===== src/rtl/pixel_fetch.sv =====
// Fetches 2bpp pixels from a byte-wide synchronous framebuffer and emits a colour index
// aligned (2-cycle latency) with delayed DE/HSYNC/VSYNC.
module pixel_fetch #(
  parameter int          IMG_W      = 160,
  parameter int          IMG_H      = 144,
  parameter int          X_OFF      = 160,
  parameter int          Y_OFF      = 64,
  parameter int          SCALE_LOG2 = 0,
  parameter logic [1:0]  BG_COLOR   = 2'b00,
  parameter int          ADDR_W     = 13
) (
  input  logic              i_clk,
  input  logic              i_rst_n,
  input  logic              i_de,
  input  logic              i_hsync,
  input  logic              i_vsync,
  input  logic [10:0]       i_x,
  input  logic [10:0]       i_y,
  output logic [ADDR_W-1:0] o_addr,
  output logic              o_rd_en,
  input  logic [7:0]        i_rdata,
  output logic [1:0]        o_color,
  output logic              o_de,
  output logic              o_hsync,
  output logic              o_vsync
);

  localparam int         BYTES_PER_ROW = IMG_W / 4;
  localparam logic [11:0] X_LO     = 12'(X_OFF);
  localparam logic [11:0] X_HI     = 12'(X_OFF + (IMG_W << SCALE_LOG2));
  localparam logic [11:0] Y_LO     = 12'(Y_OFF);
  localparam logic [11:0] Y_HI     = 12'(Y_OFF + (IMG_H << SCALE_LOG2));
  localparam logic [1:0]  VREP_MAX = 2'((1 << SCALE_LOG2) - 1);

  logic              x_hit;
  logic              y_above;
  logic              y_hit;
  logic              in_win;
  logic              de_fall;
  logic [10:0]       x_rel;
  logic [10:0]       px;
  logic [ADDR_W-1:0] byte_col;
  logic [ADDR_W-1:0] row_base;
  logic [1:0]        vrep;

  logic              de_s1;
  logic              hsync_s1;
  logic              vsync_s1;
  logic              win_s1;
  logic [1:0]        sel_s1;
  logic              win_s2;
  logic [1:0]        sel_s2;
  logic [1:0]        field;

  // With the window starting at line 0 there is no region above it to resync in.
  if (Y_OFF == 0) begin : g_no_above
    assign y_above = 1'b0;
  end else begin : g_above
    assign y_above = ({1'b0, i_y} < Y_LO);
  end

  always_comb begin
    x_hit    = ({1'b0, i_x} >= X_LO) && ({1'b0, i_x} < X_HI);
    y_hit    = !y_above && ({1'b0, i_y} < Y_HI);
    in_win   = i_de && x_hit && y_hit;
    x_rel    = i_x - X_LO[10:0];
    px       = x_rel >> SCALE_LOG2;
    byte_col = ADDR_W'(px >> 2);
    de_fall  = de_s1 && !i_de;
  end

  // Row tracking: one source row per 2^SCALE_LOG2 display lines.
  always_ff @(posedge i_clk or negedge i_rst_n) begin
    if (!i_rst_n) begin
      row_base <= '0;
      vrep     <= '0;
    end else if (y_above) begin
      row_base <= '0;
      vrep     <= '0;
    end else if (de_fall && y_hit) begin
      if (vrep == VREP_MAX) begin
        vrep     <= '0;
        row_base <= row_base + ADDR_W'(BYTES_PER_ROW);
      end else begin
        vrep <= vrep + 2'd1;
      end
    end
  end

  always_ff @(posedge i_clk or negedge i_rst_n) begin
    if (!i_rst_n) begin
      o_addr   <= '0;
      o_rd_en  <= 1'b0;
      win_s1   <= 1'b0;
      sel_s1   <= 2'b00;
      de_s1    <= 1'b0;
      hsync_s1 <= 1'b1;
      vsync_s1 <= 1'b1;
    end else begin
      o_rd_en  <= in_win;
      if (in_win) begin
        o_addr <= row_base + byte_col;
      end
      win_s1   <= in_win;
      sel_s1   <= px[1:0];
      de_s1    <= i_de;
      hsync_s1 <= i_hsync;
      vsync_s1 <= i_vsync;
    end
  end

  // Stage 2 lines up with the memory's registered read data.
  always_ff @(posedge i_clk or negedge i_rst_n) begin
    if (!i_rst_n) begin
      win_s2  <= 1'b0;
      sel_s2  <= 2'b00;
      o_de    <= 1'b0;
      o_hsync <= 1'b1;
      o_vsync <= 1'b1;
    end else begin
      win_s2  <= win_s1;
      sel_s2  <= sel_s1;
      o_de    <= de_s1;
      o_hsync <= hsync_s1;
      o_vsync <= vsync_s1;
    end
  end

  always_comb begin
    field = 2'b00;
    case (sel_s2)
      2'd0: field = i_rdata[7:6];
      2'd1: field = i_rdata[5:4];
      2'd2: field = i_rdata[3:2];
      2'd3: field = i_rdata[1:0];
      default: field = 2'b00;
    endcase
    o_color = win_s2 ? field : BG_COLOR;
  end

endmodule


===== config.mk =====
export PLATFORM = ihp-sg13g2
export DESIGN_NAME = pixel_fetch
export DESIGN_NICKNAME = d
export VERILOG_FILES = /design/src/rtl/pixel_fetch.sv
export SDC_FILE = /design/constraint.sdc
export NUM_CORES = 1
export LEC_CHECK = 0
export ABC_AREA = 0
export BUFFER_PORTS_ARGS = -buffer_cell sg13g2_buf_2
export CORE_AREA = 18 18 131 134
export DETAILED_ROUTE_END_ITERATION = 7
export DIE_AREA = 0 0 149 152
export SETUP_SLACK_MARGIN = 0.5
export SLEW_MARGIN = 30
export SYNTH_ARGS = -nofsm -noshare
export SYNTH_HDL_FRONTEND = slang
export SYNTH_SLANG_ARGS = --single-unit

===== constraint.sdc =====
create_clock -name i_clk -period 3.1 [get_ports i_clk]
set_input_delay 0 -clock i_clk [delete_from_list [all_inputs] [get_ports i_clk]]
set_output_delay 0 -clock i_clk [all_outputs]
set_load 0.01 [all_outputs]

==> impl_metrics.ini, run 1 <==
[outcome]
outcome = finished, final reports clean

[clocking]
cts_tree = done
clock-sinks = 37
cts_max_level = 3
numCtsBuffers = 9
cts-resized-gates = 0
clk_pin_slew_ns = 0.04
clock_latency_ns = 0.22
cts_root_buffer = buf_4
clockBufferDepth = 2

[synth]
synth_seq_cells = 37
synth_area_leaders = dfrbpq_1 (48%), xnor2_1 (5.0%), nor2_1 (4.3%)
synth_most_common_cell = dfrbpq_1
synthTopCellsByCount = dfrbpq_1 (37), nor2_1 (22), nand2_1 (18), o21ai_1 (15), xnor2_1 (13)
netlist.area_leader.share_pct = 48.38
netlist_area_mm2 = 0.003747
synth_top_cell_by_area = dfrbpq_1
synth_top_flop_cell = dfrbpq_1
seq_area_frac_synth_pct = 48.38
synth_warnings = 1
syn_nets = 254
postSynthCellCount = 219
syn_avg_cell_area_um2 = 17.11
yosysUniqueCellTypes = 32

[routing]
wirelength_um = 6909
post_drt_wl_per_cell_um = 23.58
drc_errors = 0
drt_iter0_markers = 94
ant_nets = 0
vias_per_cell = 5.816
dr.pass1.iters = 4
dr_total_vias = 1704

[pwr]
ir_drop_uv = 2189
leakagePower_nw = 534.7
power.density_mw_per_mm2 = 241.9

[timing]
period_minus_slack_ns = 1.552
timing.fmax_mhz = 644.2
clock_skew_ns = 0.003377
fin_tns_setup_ns = 0
slew_violations = 0
maxSlewHeadroom_pct = 83.33
holdWs_ns = 0.06423
rsz0062_at_grt = no
finalSetupViolations = 0
worst_pin_slew_ns = 0.4180
hold_viol = 0
drv_fanout = 0
fin_crit_sh_pct = 50.07

[floorplan]
fp.dieW_um = 149
tap_cells = 0
ios = 54
dieArea_mm2 = 0.02265
fp.dieH_um = 152
rows = 30
core_mm2 = 0.01274
start_util_pct = 29.42

[worst_setup_path]
worst_path_most_repeated_cell = nor4_2
r2r_cells = 8
slowest_stage = nor4_2
critPathRequiredTime_ns = 3.20
critPathMaxFanout = 8
arrival_ns = 1.65
critical_path_class = reg -> reg
path_cells = buf_1 > inv_1 > nand2_1 > o21ai_1 > nor4_2 > nor4_2 > or4_1 > nand4_1
endpoint_kind = flop
slowest_delay_ns = 0.32
startpoint_type = flop

[global_route]
grt_pass1_vias = 1734
grt_max_degree = 9
use_metal2_pct = 10.54
track_usage_pct = 4.299
busiest_layer = Metal2
metal4_usage_pct = 0
grt_pass1_wl_um = 11020
grt-ovfl-total = 0
antenna_found_initial = 0
use_metal3_pct = 6.990

[worst_hold_path]
holdPathStages = 3
hp-class = in -> reg

[layout]
design_area_mm2 = 0.004458
areaGrowthSynthToFinish_pct = 18.98
drive_gt1_share_pct = 21.50
fin_nets = 327
fillers = 846
antenna_cells = 0

[run]
maxCapViolCount = 0

[place]
routabilityCongestion = 0.5301
portBuffers = 49
dpl.hpwl_um = 5405
dpl_cell_area_mm2 = 0.004164
-- area by class of cell --
type                    count  area, um2  share of cell area, %
clock buffers               9      130.6                  2.930
clock inverters             3      16.33                 0.3663
inverters                  13      72.58                  1.628
multi-input cells         160       1740                  39.03
flip-flops and latches     37       1813                  40.66
repair buffers             71      685.8                  15.38
-- placed cells by master, fill, tap and decap left out --
master | netlist | final
mux2_1 | 7 | 7
buf_2 | 0 | 49
nor3_1 | 7 | 7
o21ai_1 | 15 | 15
inv_2 | 1 | 1
nor2_1 | 22 | 22
xor2_1 | 5 | 5
nor4_2 | 2 | 2
dlygate4sd3_1 | 0 | 9
mux2_2 | 1 | 1
nor4_1 | 2 | 2
nor2b_1 | 6 | 6
and2_1 | 9 | 9
or3_1 | 4 | 4
or4_2 | 1 | 1
a21o_1 | 2 | 2
and4_1 | 1 | 1
nand3_1 | 11 | 11
and3_1 | 3 | 3
buf_4 | 1 | 9
a221oi_1 | 4 | 4
inv_1 | 12 | 15
nand4_1 | 4 | 4
nand2_1 | 18 | 18
a21oi_1 | 8 | 8
or2_1 | 4 | 4
or4_1 | 3 | 3
nand3b_1 | 3 | 3
nand2b_1 | 3 | 3
xnor2_1 | 13 | 13
buf_1 | 5 | 13
dfrbpq_1 | 37 | 37
mux4_1 | 2 | 2
-- worst paths after layout --
path                                              start                      to  slack, ns
worst max-delay path            row_base[6]$_DFFE_PN0P_  o_addr[12]$_DFFE_PN0P_       1.55
worst min-delay path                             i_x[5]   o_addr[3]$_DFFE_PN0P_       0.06
worst max register to register  row_base[6]$_DFFE_PN0P_  o_addr[12]$_DFFE_PN0P_       1.55
worst min register to register       hsync_s1$_DFF_PN1_       o_hsync$_DFF_PN1_       0.20
max in group asynchronous                       i_rst_n   o_addr[9]$_DFFE_PN0P_       2.04
min in group asynchronous                       i_rst_n     vrep[1]$_DFFE_PN0P_       0.38
-- power by group --
part | switching, mW | internal [mW]
sequential | 0.0202 | 0.688
combinational | 0.0776 | 0.0765
clock | 0.106 | 0.109
-- worst max-delay path, delay by kind of cell, from the launching register on --
family	cells	cell delay, ns
simple gates	5	0.78
buf+inv	2	0.29
flops	1	0.21
compound gates	1	0.16
-- cells by family (layout without fill, tap and decap cells) --
| kind of cell | after synthesis | in the layout | share of synthesized area (%) |
|---|---|---|---|
| xor+xnor | 18 | 18 | 6.973 |
| compound gates | 29 | 29 | 7.797 |
| mux | 10 | 10 | 5.956 |
| buf+inv | 22 | 96 | 5.182 |
| flops | 37 | 37 | 48.38 |
| simple gates | 103 | 103 | 25.71 |
-- routing by layer --
| metal | routed length, um | part of all wire [%] | vias to the layer above |
|---|---|---|---|
| Metal1 | - | - | 938 |
| Metal2 | 3774 | 55 | 743 |
| Metal3 | 3052 | 44 | 23 |
| Metal4 | 81 | 1.2 | 0 |
| Metal5 | 0 | 0 | - |
-- state kept, by name, indices dropped and copies added, names as in the netlist, 2 cells and up --
name / count
sel_s1: 2
row_base: 10
sel_s2: 2
o_addr: 13
vrep: 2
-- per-stage QoR --
step	utilization, %	cells	power (mW)	worst slack [ns]
4_1_cts	34.87	292	1.088	1.525
3_3_place_gp	32.69	272	0.8606	1.519
5_1_grt	35.00	293	1.131	1.388
6_report	35.00	293	1.078	1.548
2_1_floorplan	-	219	0.8176	1.743
3_5_place_dp	32.69	272	0.8634	1.490
-- what timing repair did --
action,in CTS,in global routing
hold endpoints to repair,8,1
hold buffers,8,1
setup buffers,0,0
No activity file was read; power rests on OpenSTA's default activity.
==> run 2: changes to the inputs <==
==> constraint.sdc (replaced) <==
create_clock -name i_clk -period 1.25 [get_ports i_clk]
set_input_delay 0 -clock i_clk [delete_from_list [all_inputs] [get_ports i_clk]]
set_output_delay 0 -clock i_clk [all_outputs]
set_load 0.01 [all_outputs]
==> impl_metrics.ini, run 2 (synthesized netlist as in run 1, its figures left out) <==
[floorplan]
start_util_pct = 29.42
tap_cells = 0
rows = 30
fp.dieH_um = 152
fp.dieW_um = 149
dieArea_mm2 = 0.02265
core_mm2 = 0.01274
ios = 54

[routing]
wl_metal3_um = 3389
ant_nets = 0
post_drt_wl_per_cell_um = 21.47
metal4RoutedLength_um = 141
dr_total_vias = 1923
vias_per_cell = 5.432
drt_iter0_markers = 106
dr.pass1.iters = 4
drc_errors = 0
wl_metal2_um = 4068
wirelength_um = 7600

[timing]
slew_violations = 0
holdWs_ns = 0.01619
worst_pin_slew_ns = 0.2130
hold_viol = 0
timing.fmax_mhz = 733.8
layout_setup_ws_ns = -0.1128
drv_fanout = 0
rsz0062_at_grt = yes
finalSetupViolations = 6
fin_tns_setup_ns = -0.5309
maxSlewHeadroom_pct = 91.50
clock_skew_ns = 0.008428
period_minus_slack_ns = 1.363
fin_crit_sh_pct = 109.0

[layout]
final_cell_mix = buf_2 (61), buf_1 (49), dfrbpq_1 (32)
design_area_mm2 = 0.005334
drive_gt1_share_pct = 33.62
fillers = 803
areaGrowthSynthToFinish_pct = 42.37
layout_commonest_cell = buf_2
antenna_cells = 0
multi_input_area_mm2 = 0.001845
largest_register_ffs = 13
seqCellArea_mm2 = 0.001822
reg_top3 = o_addr x13, row_base x10
fin_util_pct = 41.88
stdcell_count = 354
regMostFlops = o_addr
fin_nets = 388

[worst_setup_path]
r2r_end = o_addr[8]$_DFFE_PN0P_
critPathMaxFanout = 4
slowest_delay_ns = 0.19
endpoint_kind = flop
critical_path_class = reg -> reg
cp_top_family = compound AO/OA/AOI/OAI gates
rrSetupSlack_ns = -0.11
critPathRequiredTime_ns = 1.38
slowest_stage = dfrbpq_2
startpoint_type = flop
path_buf_inv = 1
arrival_ns = 1.49
worst_path_most_repeated_cell = a221oi_1
path_cells = or3_1 > a221oi_1 > or4_1 > buf_2 > a221oi_1 > a221oi_1 > mux2_1 > a21o_1
r2r_cells = 8
timing.rr.start = row_base[3]$_DFFE_PN0P_

[pwr]
power.density_mw_per_mm2 = 532.6
leakagePower_nw = 492.9
ir_drop_uv = 7959
power_mw = 2.841

[clocking]
cts_max_level = 3
numCtsBuffers = 9
clk_pin_slew_ns = 0.05
cts_tree = done
cts_root_buffer = buf_4
clock-sinks = 37
clockBufferDepth = 2
clock_latency_ns = 0.23

[place]
place_inst = 302
routabilityCongestion = 0.5283
dpl.hpwl_um = 5573
dpl_cell_area_mm2 = 0.004456
dp_slack_ns = -0.1153
portBuffers = 49

[global_route]
grt_pass1_vias = 1946
antenna_found_initial = 0
grt_max_degree = 9
track_usage_pct = 4.629
grt-ovfl-total = 0
grt_pass1_wl_um = 11980

[outcome]
outcome = finished with violations
violations = setup timing

[run]
maxCapViolCount = 0

[worst_hold_path]
hp-class = in -> async
==> run 2: cell types whose count changed in the layout (fill, tap and decap cells not counted), sizes merged <==
| cell | before | now |
|---|---|---|
| buf | 71 | 133 |
| dlygate4sd3 | 9 | 8 |
==> run 2: metal layers <==
layer | vias to the layer above | share of wire [%] | GRT usage (%)
Metal5 | - | 0 | 0
Metal4 | 0 | 1.9 | 0
Metal3 | 27 | 45 | 7.226
Metal2 | 834 | 54 | 11.73
Metal1 | 1062 | - | -
==> run 2: how the worst max path moves through the flow <==
stage | cells after the start | slack (ns) | end | start
final | 8 | -0.11 | o_addr[8]$_DFFE_PN0P_ | row_base[3]$_DFFE_PN0P_
after global routing | 8 | -0.23 | o_addr[9]$_DFFE_PN0P_ | row_base[4]$_DFFE_PN0P_
after CTS | 8 | -0.07 | o_addr[8]$_DFFE_PN0P_ | row_base[3]$_DFFE_PN0P_
after detailed placement | 8 | -0.12 | o_addr[8]$_DFFE_PN0P_ | row_base[3]$_DFFE_PN0P_
after global placement | 8 | -0.07 | o_addr[8]$_DFFE_PN0P_ | row_base[3]$_DFFE_PN0P_
after floorplan | 9 | -0.1 | o_addr[8]$_DFFE_PN0P_ | row_base[3]$_DFFE_PN0P_
==> run 2: final cells by class <==
class	instances	area share (%)
multi-input cells	160	34.59
flip-flops and latches	37	34.15
repair buffers	132	27.14
clock buffers	9	2.449
inverters	13	1.361
clock inverters	3	0.3061
==> run 2: timing repair <==
action,4_1_cts,5_1_grt
pin swaps,24,19
endpoints found under the setup margin,27,28
hold buffers,8,0
gates resized for setup,41,12
setup buffers,26,6
endpoints found under the hold margin,8,0
==> run 2: report_power, final <==
part	switching, mW	internal (mW)
clock network	0.271	0.271
logic	0.248	0.304
registers	0.0350	1.71
total	0.554	2.29
